[src/rtl/pll_ctrl_pkg.sv]
// Shared definitions for the PLL dynamic phase-shift sequencer.
//   state_t     : sequencer states, also exported on the debug state port
//   SEL_*       : EHXPLLL PHASESEL encodings for the four PLL outputs
//   clog2_min1  : counter width helper that never returns zero
package pll_ctrl_pkg;

  typedef enum logic [2:0] {
    IDLE      = 3'd0,
    SETUP     = 3'd1,
    STEP_LO   = 3'd2,
    STEP_HI   = 3'd3,
    LOCK_WAIT = 3'd4,
    DONE      = 3'd5,
    ERR       = 3'd6
  } state_t;

  localparam logic [1:0] SEL_CLKOS  = 2'b00;
  localparam logic [1:0] SEL_CLKOS2 = 2'b01;
  localparam logic [1:0] SEL_CLKOS3 = 2'b10;
  localparam logic [1:0] SEL_CLKOP  = 2'b11;

  // Width needed to count 0..v-1; at least one bit.
  function automatic int clog2_min1(input int v);
    return (v > 1) ? $clog2(v) : 1;
  endfunction

  function automatic int max3(input int a, input int b, input int c);
    int m;
    m = (a > b) ? a : b;
    return (m > c) ? m : c;
  endfunction

endpackage

[src/rtl/sync_2ff.sv]
// Two-flop synchroniser for a single asynchronous level.
//   clk   : destination clock
//   rst_n : asynchronous active-low reset, output resets to 0
//   d     : asynchronous input
//   q     : input re-timed into the clk domain (2-cycle latency)
module sync_2ff (
  input  logic clk,
  input  logic rst_n,
  input  logic d,
  output logic q
);

  logic meta;

  always_ff @(posedge clk or negedge rst_n) begin
    if (!rst_n) begin
      meta <= 1'b0;
      q    <= 1'b0;
    end else begin
      meta <= d;
      q    <= meta;
    end
  end

endmodule

[src/rtl/pll_phase_ctrl.sv]
// Sequencer for the ECP5 EHXPLLL dynamic phase-shift port. Accepts one
// phase-shift request (output select, direction, step count), issues the
// PHASESEL/PHASEDIR/PHASESTEP sequence with safe setup and pulse timing, then
// waits for the PLL to relock. Runs on the stable 25 MHz PLL reference clock.
//
// Ports:
//   i_clk, i_rst_n      reference clock, async active-low reset
//   i_req_valid/o_req_ready, i_req_sel/dir/steps   request channel
//   o_busy              high whenever the sequencer is not IDLE
//   o_done / o_err      1-cycle completion / lock-timeout pulses
//   i_pll_lock          raw PLL LOCK (asynchronous), o_locked its synced copy
//   o_phasesel, o_phasedir, o_phasestep, o_phaseloadreg   to EHXPLLL
//   o_state             current sequencer state (debug)
//
// Request handshake: a request transfers on a clock edge where
// i_req_valid & o_req_ready are both high. o_req_ready is high only in IDLE,
// so a request held while busy simply stalls until the sequencer returns to
// IDLE; sel/dir/steps are sampled only at that transfer edge.
module pll_phase_ctrl
  import pll_ctrl_pkg::*;
#(
  parameter int STEP_W      = 4,
  parameter int SETUP_CYC   = 2,
  parameter int PULSE_CYC   = 4,
  parameter int GAP_CYC     = 4,
  parameter int LOCK_STABLE = 16,
  parameter int LOCK_TO     = 4096
) (
  input  logic              i_clk,
  input  logic              i_rst_n,
  input  logic              i_req_valid,
  output logic              o_req_ready,
  input  logic [1:0]        i_req_sel,
  input  logic              i_req_dir,
  input  logic [STEP_W-1:0] i_req_steps,
  output logic              o_busy,
  output logic              o_done,
  output logic              o_err,
  input  logic              i_pll_lock,
  output logic              o_locked,
  output logic [1:0]        o_phasesel,
  output logic              o_phasedir,
  output logic              o_phasestep,
  output logic              o_phaseloadreg,
  output logic [2:0]        o_state
);

  localparam int TMR_W = clog2_min1(max3(SETUP_CYC, PULSE_CYC, GAP_CYC));
  localparam int STB_W = clog2_min1(LOCK_STABLE);
  localparam int TO_W  = clog2_min1(LOCK_TO);

  state_t            state, state_n;
  logic [TMR_W-1:0]  tmr, tmr_n;          // shared by SETUP, STEP_LO, STEP_HI
  logic [STEP_W-1:0] step_cnt, step_n;
  logic [STB_W-1:0]  stable_cnt, stable_n;
  logic [TO_W-1:0]   to_cnt, to_n;
  logic [1:0]        sel_n;
  logic              dir_n;
  logic              stable_hit;
  logic              to_hit;

  sync_2ff u_lock_sync (
    .clk   (i_clk),
    .rst_n (i_rst_n),
    .d     (i_pll_lock),
    .q     (o_locked)
  );

  assign o_req_ready    = (state == IDLE);
  assign o_busy         = (state != IDLE);
  assign o_phaseloadreg = 1'b1;
  assign o_state        = state;

  // Stable check uses the pre-increment count, so LOCK_STABLE locked
  // cycles inside LOCK_WAIT are needed before DONE.
  assign stable_hit = o_locked && (stable_cnt == STB_W'(LOCK_STABLE - 1));
  assign to_hit     = (to_cnt == TO_W'(LOCK_TO - 1));

  always_comb begin
    state_n  = state;
    tmr_n    = tmr;
    step_n   = step_cnt;
    stable_n = stable_cnt;
    to_n     = to_cnt;
    sel_n    = o_phasesel;
    dir_n    = o_phasedir;
    unique case (state)
      IDLE: begin
        if (i_req_valid) begin
          sel_n  = i_req_sel;
          dir_n  = i_req_dir;
          step_n = i_req_steps;
          tmr_n  = '0;
          state_n = (i_req_steps == '0) ? DONE : SETUP;
        end
      end
      SETUP: begin
        if (tmr == TMR_W'(SETUP_CYC - 1)) begin
          tmr_n   = '0;
          state_n = STEP_LO;
        end else begin
          tmr_n = tmr + 1'b1;
        end
      end
      STEP_LO: begin
        if (tmr == TMR_W'(PULSE_CYC - 1)) begin
          tmr_n   = '0;
          step_n  = step_cnt - 1'b1;
          state_n = STEP_HI;
        end else begin
          tmr_n = tmr + 1'b1;
        end
      end
      STEP_HI: begin
        // The high gap is also kept after the final step so the last
        // PHASESTEP rising edge is settled before lock supervision starts.
        if (tmr == TMR_W'(GAP_CYC - 1)) begin
          tmr_n    = '0;
          stable_n = '0;
          to_n     = '0;
          state_n  = (step_cnt != '0) ? STEP_LO : LOCK_WAIT;
        end else begin
          tmr_n = tmr + 1'b1;
        end
      end
      LOCK_WAIT: begin
        // DONE takes priority when both limits land on the same cycle.
        if (stable_hit) begin
          state_n = DONE;
        end else if (to_hit) begin
          state_n = ERR;
        end else begin
          stable_n = o_locked ? (stable_cnt + 1'b1) : '0;
          to_n     = to_cnt + 1'b1;
        end
      end
      DONE:    state_n = IDLE;
      ERR:     state_n = IDLE;
      default: state_n = IDLE;
    endcase
  end

  always_ff @(posedge i_clk or negedge i_rst_n) begin
    if (!i_rst_n) begin
      state       <= IDLE;
      tmr         <= '0;
      step_cnt    <= '0;
      stable_cnt  <= '0;
      to_cnt      <= '0;
      o_phasesel  <= 2'b00;
      o_phasedir  <= 1'b0;
      o_phasestep <= 1'b1;
      o_done      <= 1'b0;
      o_err       <= 1'b0;
    end else begin
      state       <= state_n;
      tmr         <= tmr_n;
      step_cnt    <= step_n;
      stable_cnt  <= stable_n;
      to_cnt      <= to_n;
      o_phasesel  <= sel_n;
      o_phasedir  <= dir_n;
      // Decoded from the next state so the pins are flop outputs that
      // line up exactly with the state they belong to.
      o_phasestep <= (state_n != STEP_LO);
      o_done      <= (state_n == DONE);
      o_err       <= (state_n == ERR);
    end
  end

endmodule
[config.mk]
export PLATFORM = asap7
export DESIGN_NAME = pll_phase_ctrl
export DESIGN_NICKNAME = d
export VERILOG_FILES = /design/src/rtl/pll_ctrl_pkg.sv /design/src/rtl/sync_2ff.sv /design/src/rtl/pll_phase_ctrl.sv
export SDC_FILE = /design/constraint.sdc
export NUM_CORES = 1
export LEC_CHECK = 0
export BUFFER_PORTS_ARGS = -buffer_cell BUFx4_ASAP7_75t_R
export CAP_MARGIN = 20
export CORE_MARGIN = 1
export CORE_UTILIZATION = 55
export CORNER = TC
export CTS_BUF_LIST = BUFx16f_ASAP7_75t_R
export CTS_CLUSTER_DIAMETER = 20
export CTS_CLUSTER_SIZE = 14
export DETAILED_ROUTE_END_ITERATION = 8
export PLACE_DENSITY = 0.78
export SYNTH_ARGS = -nofsm -noshare
export SYNTH_HDL_FRONTEND = slang
export SYNTH_HIERARCHICAL = 1
export SYNTH_MINIMUM_KEEP_SIZE = 0
export SYNTH_SLANG_ARGS = --single-unit
[constraint.sdc]
# times in ps, capacitances in fF
create_clock -name i_clk -period 440 [get_ports i_clk]
set_input_delay 88 -clock i_clk [delete_from_list [all_inputs] [get_ports i_clk]]
set_output_delay 88 -clock i_clk [all_outputs]
set_load 2 [all_outputs]
* After elaboration in Yosys (flattened, before gate mapping)
Index checks and enable logic that the tools add are counted.
Cells by class: add/subtract/negate cells 4, equal/unequal tests 16, multiplexer cells 25, reductions and logical operators 13
Operators with widths (count):
- two-way mux 12 bit | 3
- two-way mux 3 bit | 8
- two-way mux 4 bit | 6
- one-hot mux 12 bit (2 select lines) | 1
- one-hot mux 4 bit (2 select lines) | 2
- one-hot mux 3 bit (5 select lines) | 1
- adder 12 x 1 -> 12 bit (second input constant) | 1
- equality test 12 bit (second input constant) | 1
- inequality test 2 bit (second input constant) | 5
- equality test 3 bit (second input constant) | 3
- equality test 3 x 2 -> 1 bit (second input constant) | 2
- two-way mux 2 bit | 3
- one-hot mux 2 bit (3 select lines) | 1
- nonzero test 3 bit | 2
- adder 4 x 1 -> 4 bit (second input constant) | 1
- equality test 4 bit (second input constant) | 1
- zero test 4 bit | 1
- AND reduction 2 bit | 2
- AND reduction 4 bit | 1
- nonzero test 2 bit | 2
- nonzero test 4 bit | 1
- subtractor 4 x 1 -> 4 bit (second input constant) | 1
- equality test 3 x 1 -> 1 bit (second input constant) | 1
- zero test 3 bit | 1
- other kinds (7) | 7
Storage, ports and cells: register bits after elaboration 33, input port bits 11, output and inout bits 13, word-level logic and storage cells 70

* Depth between registers and ports, before layout
Gate-level depths: netlist of run 1.
depth after elaboration 5, depth in mapped cells 8, depth with buffers taken out 6

* Cells and area by module
Netlist of run 1, hierarchy kept.
Modules (own cells, without submodules):
- pll_phase_ctrl | instances 1, cells each 203, area an instance 26.915 um^2, sequential area each 11.751 um^2
- sync_2ff | instances 1, cells each 5, area an instance 0.948 um^2, sequential area each 0.758 um^2

* Worst setup path after synthesis of run 1
OpenSTA, ideal clock, no wires.
path kind register to register, start reg to_cnt[5], end reg to_cnt[0], library setup time 8.4 ps, arrival 272.8 ps, data required time 431.6 ps, path slack 158.8 ps, stages on the path, launching flop included 7, path buffers 1, clock period less this slack 281.2 ps, path through DFFASRHQNx1 > OR5x1 > OR3x1 > OA211x2 > BUFx6f > AND2x2 > AO21x2
On the way: word-level cells in the longest chain between the ends 3
Ends and longest elaborated chain:
- start, declared | RTL line pll_phase_ctrl.sv:56 | logic [TO_W-1:0] to_cnt, to_n;
- start signal, assigned | RTL line pll_phase_ctrl.sv:160 | to_cnt <= to_n;
- equality test 12 bit | RTL line pll_phase_ctrl.sv:77 | assign to_hit = (to_cnt == TO_W'(LOCK_TO - 1));
- inequality test 2 bit (no source line)
- AND reduction 4 bit (no source line)
No other way between the ends. A chain may end at the register's enable or synchronous reset.

* Worst setup path in the final report of run 1
start reg state[2] (netlist: o_state[2]), end reg to_cnt[6]
On the way: word-level cells in the longest chain between the ends 3, elaborated cells on any way between the ends 8, classes of those cells eq/ne (5); mux (1); reduce/logical (2)
Ends and longest elaborated chain:
- start, declared | RTL line pll_phase_ctrl.sv:52 | state_t state, state_n;
- start signal, assigned | RTL line pll_phase_ctrl.sv:156 | state <= state_n;
- equality test 3 x 2 -> 1 bit / equality test 3 bit (equally long branches) | RTL line pll_phase_ctrl.sv:87 | unique case (state)
- inequality test 2 bit (no source line) / nonzero test 2 bit (equally long branches)
- AND reduction 4 bit (no source line)
Parallel ways exist; a longest one is shown, timed or not.

==> impl_metrics.prom, run 1 <==
# TYPE chip_impl_metric gauge
chip_impl_info{name="post_synth_main_area_contributors",value="DFFASRHQNx1_ASAP7_75t_R (45%), AO21x1_ASAP7_75t_R (8.2%), INVx1_ASAP7_75t_R (4.9%)"} 1
chip_impl_metric{name="postCtsHoldBufs",unit=""} 0
chip_impl_metric{name="numPortBuffers",unit=""} 22
chip_impl_metric{name="clock_pin_transition_on_the_worst_setup_and_hold_timing_paths",unit="ps"} 10
chip_impl_info{name="timing.setup.critical_path_class",value="flop to flop"} 1
chip_impl_metric{name="m2_usage",unit="%"} 16.3
chip_impl_info{name="root_buffer",value="BUFx16f_ASAP7_75t_R"} 1
chip_impl_metric{name="cts_htree_levels",unit=""} 2
chip_impl_metric{name="cts_max_path_buffers",unit=""} 2
chip_impl_metric{name="floorplan_die_width",unit="µm"} 9.12
chip_impl_metric{name="syn_inst",unit=""} 208
chip_impl_metric{name="postCtsResizedCells",unit=""} 0
chip_impl_metric{name="gr-usage-m3",unit="%"} 14.5
chip_impl_metric{name="max_cap_violations",unit=""} 0
chip_impl_metric{name="synth.yosys.seq_area_share",unit="%"} 44.9
chip_impl_metric{name="drtPass1Iterations",unit=""} 2
chip_impl_info{name="timing.critical_path.mode_cell",value="OA211x2_ASAP7_75t_R"} 1
chip_impl_metric{name="nets_final",unit=""} 271
chip_impl_metric{name="worst_slew_pin_slew",unit="ps"} 85.6
chip_impl_metric{name="grt_use_m4",unit="%"} 2.52
chip_impl_metric{name="drtIter0Drc",unit=""} 18
chip_impl_metric{name="area.growth.synth_to_final",unit="%"} 22.0
chip_impl_metric{name="setup_tns_final",unit="ps"} 0
chip_impl_metric{name="synth.top_cell.area_share",unit="%"} 44.9
chip_impl_metric{name="post-dp-hpwl",unit="µm"} 348
chip_impl_metric{name="clk-insertion-delay-late",unit="ps"} 40
chip_impl_metric{name="timing_max_transition_violations_final",unit=""} 0
chip_impl_metric{name="layout_setup_ws",unit="ps"} 122
chip_impl_metric{name="max_rail_drop_vdd",unit="mV"} 2.83
chip_impl_metric{name="layout.filler_cells",unit=""} 266
chip_impl_metric{name="cts_num_sinks",unit=""} 33
chip_impl_metric{name="synthDistinctLibCells",unit=""} 31
chip_impl_metric{name="ys_seq_elements",unit=""} 33
chip_impl_info{name="outcome",value="complete, no violations"} 1
chip_impl_metric{name="slew-limit-headroom",unit="%"} 73.2
chip_impl_info{name="end_kind",value="flop"} 1
chip_impl_info{name="tritoncts",value="done"} 1
chip_impl_metric{name="ys_warn_count",unit=""} 33
chip_impl_metric{name="power.static_leakage",unit="nW"} 25.5
chip_impl_metric{name="critPathArrivalTime",unit="ps"} 350
chip_impl_metric{name="finalSetupViolCount",unit=""} 0
chip_impl_metric{name="globalRouteTotalUtil",unit="%"} 7.25
chip_impl_metric{name="final_hold_viol_count",unit=""} 0
chip_impl_metric{name="maximum_number_of_pins_on_one_net_before_global_route_repair",unit=""} 34
chip_impl_info{name="grt.busiest_layer",value="M2"} 1
chip_impl_metric{name="detail_route.drc_violations",unit=""} 0
chip_impl_metric{name="post_route_cells_drive_above_1_share",unit="%"} 24.5
chip_impl_metric{name="floorplan.initialDensity",unit="%"} 56.1
chip_impl_metric{name="drt_wl_total",unit="µm"} 459
chip_impl_metric{name="route.vias.total",unit=""} 1986
chip_impl_metric{name="critical_path_required",unit="ps"} 472
chip_impl_metric{name="pre_cts_ws",unit="ps"} 129
chip_impl_info{name="rsz0062_at_grt",value="false"} 1
chip_impl_metric{name="io_pins",unit=""} 24
chip_impl_metric{name="delay_of_the_slowest_cell_on_the_worst_path",unit="ps"} 77
chip_impl_metric{name="grt_overflow",unit=""} 0
chip_impl_info{name="final_cell_mix",value="TIEHIx1_ASAP7_75t_R (34), DFFASRHQNx1_ASAP7_75t_R (33), INVx1_ASAP7_75t_R (32)"} 1
chip_impl_metric{name="post_synth.cell_area_avg",unit="µm²"} 0.134
chip_impl_metric{name="fp.dieArea",unit="µm²"} 83.1
chip_impl_info{name="timing.critical_path.from_type",value="flop"} 1
chip_impl_metric{name="critPathBufInv",unit=""} 1
chip_impl_metric{name="drt-wirelength-per-cell",unit="µm"} 1.47
chip_impl_metric{name="number_of_standard_cells_in_the_layout_taps_in_and_fillers_out",unit=""} 313
chip_impl_metric{name="grt_pass1_wl",unit="µm"} 752
chip_impl_metric{name="numCtsBuffers",unit=""} 5
chip_impl_info{name="critical_path.slowest_cell",value="DFFASRHQNx1_ASAP7_75t_R"} 1
chip_impl_metric{name="cell_area_after_synthesis",unit="µm²"} 27.9
chip_impl_info{name="timing.hold.worst.class",value="flop to flop"} 1
chip_impl_metric{name="power.density",unit="mW/mm²"} 10400
chip_impl_metric{name="finalWeightedCongestion",unit=""} 0.528
chip_impl_metric{name="skew",unit="ps"} 2.85
chip_impl_metric{name="place_inst",unit=""} 305
chip_impl_metric{name="diodes",unit=""} 0
chip_impl_metric{name="final_util",unit="%"} 68.4
chip_impl_metric{name="final.min_clock_period",unit="ps"} 318
chip_impl_metric{name="timing.final.crit_share",unit="%"} 72.3
chip_impl_info{name="final_common_cell",value="TIEHIx1_ASAP7_75t_R"} 1
chip_impl_info{name="synth_top_cell_by_area",value="DFFASRHQNx1_ASAP7_75t_R"} 1
chip_impl_metric{name="via_count_of_the_first_global_routing_pass",unit=""} 1800
chip_impl_metric{name="coreArea",unit="µm²"} 49.7
chip_impl_metric{name="row_count",unit=""} 26
chip_impl_metric{name="max_freq",unit="MHz"} 3140
chip_impl_metric{name="cts_setup_buffers",unit=""} 0
chip_impl_metric{name="via_per_inst",unit=""} 6.35
chip_impl_info{name="cpLargestDelayFamily",value="compound AO/OA/AOI/OAI gates"} 1
chip_impl_info{name="crit_path_cell_trace",value="INVx1 > AND2x2 > OA211x2 > OR3x1 > OA211x2"} 1
chip_impl_metric{name="ant_nets",unit=""} 0
chip_impl_metric{name="die_h",unit="µm"} 9.12
chip_impl_metric{name="path_max_fanout",unit=""} 13
## cell usage after synthesis (all sizes together)
library cell / count
NOR3: 2
TIEHI: 2
OR5: 2
OA21: 6
OA31: 1
OAI21: 6
OR2: 5
AND4: 6
OR4: 4
AO21: 33
OR3: 13
INV: 34
BUF: 9
NOR2: 10
AO32: 1
OAI22: 2
AND3: 15
OA211: 5
AO221: 2
AOI22: 2
AOI21: 2
AO22: 2
AND2: 7
DFFASRHQN: 33
NAND2: 4
## worst register-to-register path, delay by kind of cell, from the launching register on
kind | cells | stage delay (ps)
AO/OA/AOI/OAI | 2 | 98
buffers and inverters | 1 | 49
flip-flops | 1 | 77
AND/OR/NAND/NOR | 2 | 86
## worst paths after layout
kind / from / endpoint / slack [ps] / depth (start not counted)
max: o_state[2]$_DFF_PN0_ / to_cnt[6]$_DFFE_PN0P_ / 122 / 5
min: u_lock_sync/meta$_DFF_PN0_ / u_lock_sync/q$_DFF_PN0_ / 51 / 1
max reg2reg: o_state[2]$_DFF_PN0_ / to_cnt[6]$_DFFE_PN0P_ / 122 / 5
min reg2reg: u_lock_sync/meta$_DFF_PN0_ / u_lock_sync/q$_DFF_PN0_ / 51 / 1
max in group asynchronous: i_rst_n / o_phasestep$_DFF_PN1_ / 333 / 1
min in group asynchronous: i_rst_n / to_cnt[2]$_DFFE_PN0P_ / 65 / 1
## registers in the layout, summed over array words and instances, names as in the netlist, 2 cells and up
signal / cells
to_cnt: 12
o_phasesel: 2
tmr: 2
stable_cnt: 4
o_state: 3
step_cnt: 4
## power by group
| part | leakage, nW | internal [mW] | total (mW) | switching [mW] |
|---|---|---|---|---|
| combinational | 17.7 | 0.0658 | 0.128 | 0.0625 |
| clock | 2.69 | 0.0797 | 0.116 | 0.0366 |
| sequential | 5.18 | 0.0887 | 0.110 | 0.0211 |
| total | 25.5 | 0.234 | 0.354 | 0.120 |
## cell families (layout without fill, tap and decap cells)
group	after synthesis	after routing	synth area share, %
AOI/OAI and AO/OA	62	62	23.7
buffers and inverters	43	64	8.48
DFF	33	33	44.9
other	2	34	0.314
and+or+nand+nor	68	68	22.7
## routing by layer
metal  share of wire, %  vias to the layer above  wire [µm]
M1                    -                      784          -
M2                   37                     1077        170
M3                   50                      112        229
M4                   10                       13         48
M5                  2.6                        0         12
M6                    0                        0          0
M7                    0                        -          0
## cell type report
cell class | count | area, µm² | share of cell area, %
multi-input cells | 130 | 12.9 | 38.0
well taps | 52 | 1.52 | 4.46
tie cells | 34 | 1.49 | 4.38
clock buffers | 5 | 1.60 | 4.72
repair buffers | 22 | 2.25 | 6.61
flip-flops and latches | 33 | 12.5 | 36.8
inverters | 34 | 1.56 | 4.59
clock inverters | 3 | 0.160 | 0.472
## stage by stage
step / area, µm² / power [mW] / hold WS, ps
6_report: 34.0 / 0.354 / 51.4
5_1_grt: 34.0 / 0.365 / 51.6
3_5_place_dp: 32.2 / 0.238 / 52.5
3_3_place_gp: 32.2 / 0.237 / 53.0
4_1_cts: 34.0 / 0.355 / 51.0
2_1_floorplan: 29.3 / 0.216 / 51.4
No activity file was read; power rests on OpenSTA's default activity.
==> inputs of run 2 (changes only) <==
Settings changed: CORE_UTILIZATION 55 to 53, PLACE_DENSITY 0.78 to 0.79.
Clock period 440 ps to 290 ps, I/O delays scaled along.
==> run 2 against run 1 <==
Register-to-register slack got worse by 110 ps; critical endpoint is now to_cnt[0]$_DFFE_PN0P_; first-iteration DRC count decreased by 11%; clock-buffer cell count unchanged; non-clock buffer count increased by 25; global-route usage increased by 0.13 points; final area increased by 7.1%; final cell count increased by 8.3%.
==> impl_metrics.prom, run 2 (synthesized netlist as in run 1, its figures left out) <==
# TYPE chip_impl_metric gauge
chip_impl_info{name="outcome",value="complete, no violations"} 1
chip_impl_info{name="launching_point_of_the_worst_reg2reg_path",value="to_cnt[7]$_DFFE_PN0P_"} 1
chip_impl_metric{name="grt_overflow",unit=""} 0
chip_impl_metric{name="power.static_leakage",unit="nW"} 30.6
chip_impl_info{name="min_delay_worst_endpoint",value="u_lock_sync/meta$_DFF_PN0_"} 1
chip_impl_metric{name="worst_slew_pin_slew",unit="ps"} 83.5
chip_impl_metric{name="postCtsResizedCells",unit=""} 0
chip_impl_info{name="critical_path.slowest_cell",value="DFFASRHQNx1_ASAP7_75t_R"} 1
chip_impl_info{name="largestRegisters",value="to_cnt (12), stable_cnt (4), step_cnt (4)"} 1
chip_impl_metric{name="max_cap_violations",unit=""} 0
chip_impl_metric{name="floorplan_die_width",unit="µm"} 9.25
chip_impl_metric{name="hold-path-cell-count",unit=""} 1
chip_impl_info{name="timing.hold.worst.start",value="i_pll_lock"} 1
chip_impl_metric{name="route.vias.total",unit=""} 2139
chip_impl_metric{name="fp.dieArea",unit="µm²"} 85.6
chip_impl_metric{name="cts_max_path_buffers",unit=""} 2
chip_impl_metric{name="timing_max_transition_violations_final",unit=""} 0
chip_impl_metric{name="r2r.worst_path.cells",unit=""} 6
chip_impl_metric{name="drtIter0Drc",unit=""} 16
chip_impl_metric{name="delay_of_the_slowest_cell_on_the_worst_path",unit="ps"} 64
chip_impl_info{name="tritoncts",value="done"} 1
chip_impl_info{name="timing.rr.end",value="to_cnt[0]$_DFFE_PN0P_"} 1
chip_impl_info{name="reg_with_most_ffs",value="to_cnt"} 1
chip_impl_metric{name="final_hold_viol_count",unit=""} 0
chip_impl_metric{name="maximum_number_of_pins_on_one_net_before_global_route_repair",unit=""} 34
chip_impl_metric{name="numCtsBuffers",unit=""} 5
chip_impl_info{name="root_buffer",value="BUFx16f_ASAP7_75t_R"} 1
chip_impl_metric{name="multi_input_area",unit="µm²"} 13.1
chip_impl_metric{name="via_per_inst",unit=""} 6.31
chip_impl_metric{name="numPortBuffers",unit=""} 22
chip_impl_metric{name="io_pins",unit=""} 24
chip_impl_metric{name="max_freq",unit="MHz"} 3570
chip_impl_metric{name="critPathArrivalTime",unit="ps"} 312
chip_impl_metric{name="ff2ff_setup_slack",unit="ps"} 10
chip_impl_metric{name="finalWeightedCongestion",unit=""} 0.534
chip_impl_metric{name="detail_route.drc_violations",unit=""} 0
chip_impl_metric{name="sequential_cell_area",unit="µm²"} 12.5
chip_impl_metric{name="grt_pass1_wl",unit="µm"} 828
chip_impl_info{name="end_kind",value="flop"} 1
chip_impl_metric{name="ant_nets",unit=""} 0
chip_impl_metric{name="power.density",unit="mW/mm²"} 15300
chip_impl_metric{name="postCtsHoldBufs",unit=""} 0
chip_impl_info{name="crit_path_cell_trace",value="OR5x1 > OR3x1 > OA211x2 > BUFx3 > AND2x2 > AO21x2"} 1
chip_impl_metric{name="nets_final",unit=""} 297
chip_impl_info{name="timing.critical_path.from_type",value="flop"} 1
chip_impl_metric{name="layout_setup_ws",unit="ps"} 10.2
chip_impl_metric{name="path_max_fanout",unit=""} 8
chip_impl_info{name="timing.critical_path.from",value="to_cnt[7]$_DFFE_PN0P_"} 1
chip_impl_info{name="timing.hold.worst.class",value="primary input to flop"} 1
chip_impl_metric{name="finalSetupViolCount",unit=""} 0
chip_impl_metric{name="die_h",unit="µm"} 9.25
chip_impl_info{name="final_common_cell",value="TIEHIx1_ASAP7_75t_R"} 1
chip_impl_metric{name="coreArea",unit="µm²"} 50.4
chip_impl_metric{name="diodes",unit=""} 0
chip_impl_metric{name="skew",unit="ps"} 2.41
chip_impl_metric{name="floorplan.initialDensity",unit="%"} 55.3
chip_impl_metric{name="cts_htree_levels",unit=""} 2
chip_impl_metric{name="setup_tns_final",unit="ps"} 0
chip_impl_metric{name="post-dp-hpwl",unit="µm"} 370
chip_impl_metric{name="area.growth.synth_to_final",unit="%"} 30.7
chip_impl_metric{name="via_count_of_the_first_global_routing_pass",unit=""} 1902
chip_impl_metric{name="max_rail_drop_vdd",unit="mV"} 4.70
chip_impl_metric{name="largest_reg_flops",unit=""} 12
chip_impl_metric{name="drt_wl_total",unit="µm"} 494
chip_impl_info{name="rsz0062_at_grt",value="false"} 1
chip_impl_metric{name="final.min_clock_period",unit="ps"} 280
chip_impl_metric{name="clock_pin_transition_on_the_worst_setup_and_hold_timing_paths",unit="ps"} 10
chip_impl_metric{name="cts_num_sinks",unit=""} 33
chip_impl_metric{name="layout.filler_cells",unit=""} 275
chip_impl_metric{name="cts_setup_buffers",unit=""} 0
chip_impl_metric{name="row_count",unit=""} 26
chip_impl_metric{name="critical_path_required",unit="ps"} 322
chip_impl_metric{name="clk-insertion-delay-late",unit="ps"} 40
chip_impl_info{name="timing.setup.critical_path_class",value="flop to flop"} 1
chip_impl_metric{name="post_route_cells_drive_above_1_share",unit="%"} 31.7
chip_impl_metric{name="totalPowerFinal",unit="mW"} 0.556
chip_impl_metric{name="globalRouteTotalUtil",unit="%"} 7.38
chip_impl_info{name="final_cell_mix",value="TIEHIx1_ASAP7_75t_R (34), DFFASRHQNx1_ASAP7_75t_R (33), INVx1_ASAP7_75t_R (31)"} 1
chip_impl_metric{name="slew-limit-headroom",unit="%"} 73.9
chip_impl_metric{name="drtPass1Iterations",unit=""} 2
chip_impl_metric{name="timing.final.crit_share",unit="%"} 96.5
chip_impl_metric{name="finalHoldWorstSlack",unit="ps"} 28.0
chip_impl_metric{name="drt-wirelength-per-cell",unit="µm"} 1.46
chip_impl_metric{name="pre_cts_ws",unit="ps"} 11.4
## run 2: worst max-delay path, delay by kind of cell, from the launching register on
kind                   cells  cell delay (ps)
AND/OR/NAND/NOR            3              111
AO/OA/AOI/OAI              2               68
flip-flops                 1               64
buffers and inverters      1               28
## run 2: layout make-up
cell class | instances | area share (%)
Clock buffer | 5 | 4.41
Clock inverter | 3 | 0.481
Inverter | 34 | 4.29
Multi-Input combinational cell | 131 | 36.0
Sequential cell | 33 | 34.4
Tap cell | 52 | 4.16
Tie cell | 34 | 4.08
Timing Repair Buffer | 47 | 12.2
## run 2: how the worst max path moves through the flow
stage                            end  cells past startpoint
2_1_floorplan  to_cnt[0]$_DFFE_PN0P_                      6
3_5_place_dp   to_cnt[6]$_DFFE_PN0P_                      6
3_3_place_gp   to_cnt[6]$_DFFE_PN0P_                      6
6_report       to_cnt[0]$_DFFE_PN0P_                      6
4_1_cts        to_cnt[6]$_DFFE_PN0P_                      6
5_1_grt        to_cnt[0]$_DFFE_PN0P_                      6
## run 2: through the flow
stage | area, µm² | util, % | std cells
after global routing | 36.4 | 72.2 | 339
after detailed placement | 34.4 | 68.2 | 330
final | 36.4 | 72.2 | 339
after CTS | 36.2 | 71.8 | 338
after global placement | 34.4 | 68.2 | 330
after floorplan | 29.3 | - | 240
## run 2: per-layer routing
layer | track usage [%] | vias up | wire length (µm)
M1 | - | 839 | -
M2 | 17.9 | 1154 | 196
M3 | 13.7 | 130 | 238
M4 | 2.55 | 16 | 47
M5 | 2.07 | 0 | 10
M6 | 0 | 0 | 0
M7 | 0 | - | 0
## run 2: where the power goes
part	internal [mW]	total [mW]	switching [mW]	leakage, nW
Combinational	0.113	0.219	0.106	22.7
Sequential	0.135	0.159	0.0243	5.18
Clock	0.121	0.179	0.0574	2.71
Total	0.369	0.556	0.188	30.6
==> inputs of run 3 (changes only) <==
Settings changed: BUFFER_PORTS_ARGS -buffer_cell BUFx4_ASAP7_75t_R to -buffer_cell BUFx2_ASAP7_75t_R, GPL_ROUTABILITY_DRIVEN set to 0.
==> run 3 against run 2 <==
Critical path type unchanged; critical path depth stayed put; utilization decreased by 1.2 points; largest cell class unchanged; wire length is 3.0% lower; final cell count is 0.29% higher; clock power is 4% higher.
==> impl_metrics.prom, run 3 (synthesized netlist as in run 1, its figures left out) <==
# TYPE chip_impl_metric gauge
chip_impl_info{name="crit_path_cell_trace",value="OR5x1 > OR3x1 > OA211x2 > BUFx3 > AND2x2 > AO21x2"} 1
chip_impl_metric{name="setup_tns_final",unit="ps"} 0
chip_impl_metric{name="floorplan_die_width",unit="µm"} 9.25
chip_impl_metric{name="globalRouteTotalUtil",unit="%"} 7.25
chip_impl_info{name="root_buffer",value="BUFx16f_ASAP7_75t_R"} 1
chip_impl_metric{name="die_h",unit="µm"} 9.25
chip_impl_metric{name="path_max_fanout",unit=""} 7
chip_impl_metric{name="cts_htree_levels",unit=""} 2
chip_impl_metric{name="power.net_switching",unit="mW"} 0.190
chip_impl_metric{name="slew-limit-headroom",unit="%"} 68.4
chip_impl_metric{name="post_route_cells_drive_above_1_share",unit="%"} 31.9
chip_impl_metric{name="power.combinational.fraction",unit="%"} 37.1
chip_impl_metric{name="route.vias.total",unit=""} 2100
chip_impl_metric{name="largest_reg_flops",unit=""} 12
chip_impl_metric{name="via_per_inst",unit=""} 6.18
chip_impl_metric{name="power.static_leakage",unit="nW"} 29.4
chip_impl_info{name="outcome",value="complete, no violations"} 1
chip_impl_metric{name="grt_overflow",unit=""} 0
chip_impl_info{name="rsz0062_at_grt",value="false"} 1
chip_impl_metric{name="finalHoldWorstSlack",unit="ps"} 20.2
chip_impl_metric{name="sw_share",unit="%"} 34.5
chip_impl_metric{name="finalSetupViolCount",unit=""} 0
chip_impl_metric{name="drt_wl_total",unit="µm"} 479
chip_impl_info{name="critical_path.slowest_cell",value="DFFASRHQNx1_ASAP7_75t_R"} 1
chip_impl_metric{name="numPortBuffers",unit=""} 22
chip_impl_metric{name="drtPass1Iterations",unit=""} 4
chip_impl_metric{name="numCtsBuffers",unit=""} 5
chip_impl_metric{name="area.growth.synth_to_final",unit="%"} 28.5
chip_impl_info{name="final_cell_mix",value="TIEHIx1_ASAP7_75t_R (34), DFFASRHQNx1_ASAP7_75t_R (33), INVx1_ASAP7_75t_R (31)"} 1
chip_impl_metric{name="critical_path_required",unit="ps"} 322
chip_impl_metric{name="critPathArrivalTime",unit="ps"} 315
chip_impl_info{name="tritoncts",value="done"} 1
chip_impl_metric{name="final_hold_viol_count",unit=""} 0
chip_impl_metric{name="post-dp-hpwl",unit="µm"} 377
chip_impl_metric{name="final.min_clock_period",unit="ps"} 283
chip_impl_info{name="reg_with_most_ffs",value="to_cnt"} 1
chip_impl_info{name="timing.setup.critical_path_class",value="flop to flop"} 1
chip_impl_metric{name="max_cap_violations",unit=""} 0
chip_impl_metric{name="io_pins",unit=""} 24
chip_impl_info{name="end_kind",value="flop"} 1
chip_impl_metric{name="clk-insertion-delay-late",unit="ps"} 40
chip_impl_metric{name="postCtsResizedCells",unit=""} 0
chip_impl_metric{name="nets_final",unit=""} 298
chip_impl_metric{name="max_freq",unit="MHz"} 3540
chip_impl_metric{name="fp.dieArea",unit="µm²"} 85.6
chip_impl_metric{name="cts_setup_buffers",unit=""} 0
chip_impl_metric{name="timing_max_transition_violations_final",unit=""} 0
chip_impl_metric{name="grt_pass1_wl",unit="µm"} 824
chip_impl_metric{name="pre_cts_ws",unit="ps"} 7.39
chip_impl_metric{name="floorplan.initialDensity",unit="%"} 55.3
chip_impl_metric{name="cts_num_sinks",unit=""} 33
chip_impl_metric{name="layout_setup_ws",unit="ps"} 7.29
chip_impl_metric{name="worst_slew_pin_slew",unit="ps"} 101
chip_impl_info{name="timing.critical_path.from_type",value="flop"} 1
chip_impl_info{name="final_common_cell",value="TIEHIx1_ASAP7_75t_R"} 1
chip_impl_metric{name="share_seq_of_total_power",unit="%"} 29.2
chip_impl_metric{name="row_count",unit=""} 26
chip_impl_metric{name="drt-wirelength-per-cell",unit="µm"} 1.41
chip_impl_metric{name="max_rail_drop_vdd",unit="mV"} 5.00
chip_impl_metric{name="maximum_number_of_pins_on_one_net_before_global_route_repair",unit=""} 24
chip_impl_metric{name="drtIter0Drc",unit=""} 34
chip_impl_metric{name="cts_max_path_buffers",unit=""} 2
chip_impl_metric{name="power.density",unit="mW/mm²"} 15400
chip_impl_metric{name="ant_nets",unit=""} 0
chip_impl_metric{name="delay_of_the_slowest_cell_on_the_worst_path",unit="ps"} 71
chip_impl_metric{name="postCtsHoldBufs",unit=""} 0
chip_impl_metric{name="skew",unit="ps"} 2.90
chip_impl_metric{name="clock_pin_transition_on_the_worst_setup_and_hold_timing_paths",unit="ps"} 11
chip_impl_metric{name="coreArea",unit="µm²"} 50.4
chip_impl_metric{name="cell_int_power",unit="mW"} 0.361
chip_impl_metric{name="timing.final.crit_share",unit="%"} 97.5
chip_impl_metric{name="detail_route.drc_violations",unit=""} 0
chip_impl_info{name="timing.hold.worst.class",value="primary input to flop"} 1
chip_impl_metric{name="diodes",unit=""} 0
chip_impl_metric{name="via_count_of_the_first_global_routing_pass",unit=""} 1909
chip_impl_metric{name="clock_power_share",unit="%"} 33.7
chip_impl_info{name="largestRegisters",value="to_cnt (12), stable_cnt (4), step_cnt (4)"} 1
-- run 3: final cells by class --
| cell class | count | area [µm²] |
|---|---|---|
| multi-input cells | 130 | 12.9 |
| clock inverters | 3 | 0.262 |
| tie cells | 34 | 1.49 |
| repair buffers | 49 | 3.97 |
| well taps | 52 | 1.52 |
| clock buffers | 5 | 1.60 |
| inverters | 34 | 1.56 |
| fillers | 273 | 14.6 |
| flip-flops and latches | 33 | 12.5 |
-- run 3: metal layers --
metal / vias to the layer above / wire length, µm / part of all wire, % / GRT usage, %
M7: - / 0 / 0 / 0
M6: 0 / 0 / 0 / 0
M4: 17 / 41 / 8.6 / 2.12
M2: 1133 / 191 / 40 / 17.8
M3: 112 / 232 / 48 / 13.5
M1: 838 / - / - / -
M5: 0 / 14 / 2.9 / 2.17
-- run 3: stage by stage --
stage | std cells | power, mW | utilization, % | instance area (µm²)
floorplan | 240 | 0.328 | - | 29.3
global placement | 331 | 0.363 | 67.1 | 33.9
detailed placement | 331 | 0.366 | 67.1 | 33.9
CTS | 339 | 0.552 | 70.9 | 35.7
global route | 340 | 0.570 | 71.0 | 35.8
finish | 340 | 0.551 | 71.0 | 35.8
-- run 3: path summary, 6_finish.rpt --
kind / endpoint / slack (ps) / cells past startpoint / startpoint
setup reg to reg: to_cnt[0]$_DFFE_PN0P_ / 7 / 6 / to_cnt[3]$_DFFE_PN0P_
max in group asynchronous: to_cnt[6]$_DFFE_PN0P_ / 188 / 2 / i_rst_n
hold / removal: u_lock_sync/meta$_DFF_PN0_ / 20 / 1 / i_pll_lock
setup / recovery: to_cnt[0]$_DFFE_PN0P_ / 7 / 6 / to_cnt[3]$_DFFE_PN0P_
min in group asynchronous: tmr[1]$_DFFE_PN0P_ / 30 / 1 / i_rst_n
hold reg to reg: u_lock_sync/q$_DFF_PN0_ / 52 / 1 / u_lock_sync/meta$_DFF_PN0_
-- run 3: worst max-delay path: cells and delay by family (launching register included) --
kind | cells | cell delay [ps]
buffers and inverters | 1 | 29
AOI/OAI and AO/OA | 2 | 67
DFF | 1 | 71
and+or+nand+nor | 3 | 107
-- run 3: power groups by stage --
| stage | Clock, mW | Combinational (mW) | Sequential (mW) |
|---|---|---|---|
| floorplan | 0 | 0.172 | 0.156 |
| global placement | 0 | 0.202 | 0.162 |
| detailed placement | 0 | 0.203 | 0.162 |
| CTS | 0.188 | 0.204 | 0.161 |
| global route | 0.192 | 0.215 | 0.163 |
| finish | 0.186 | 0.205 | 0.161 |
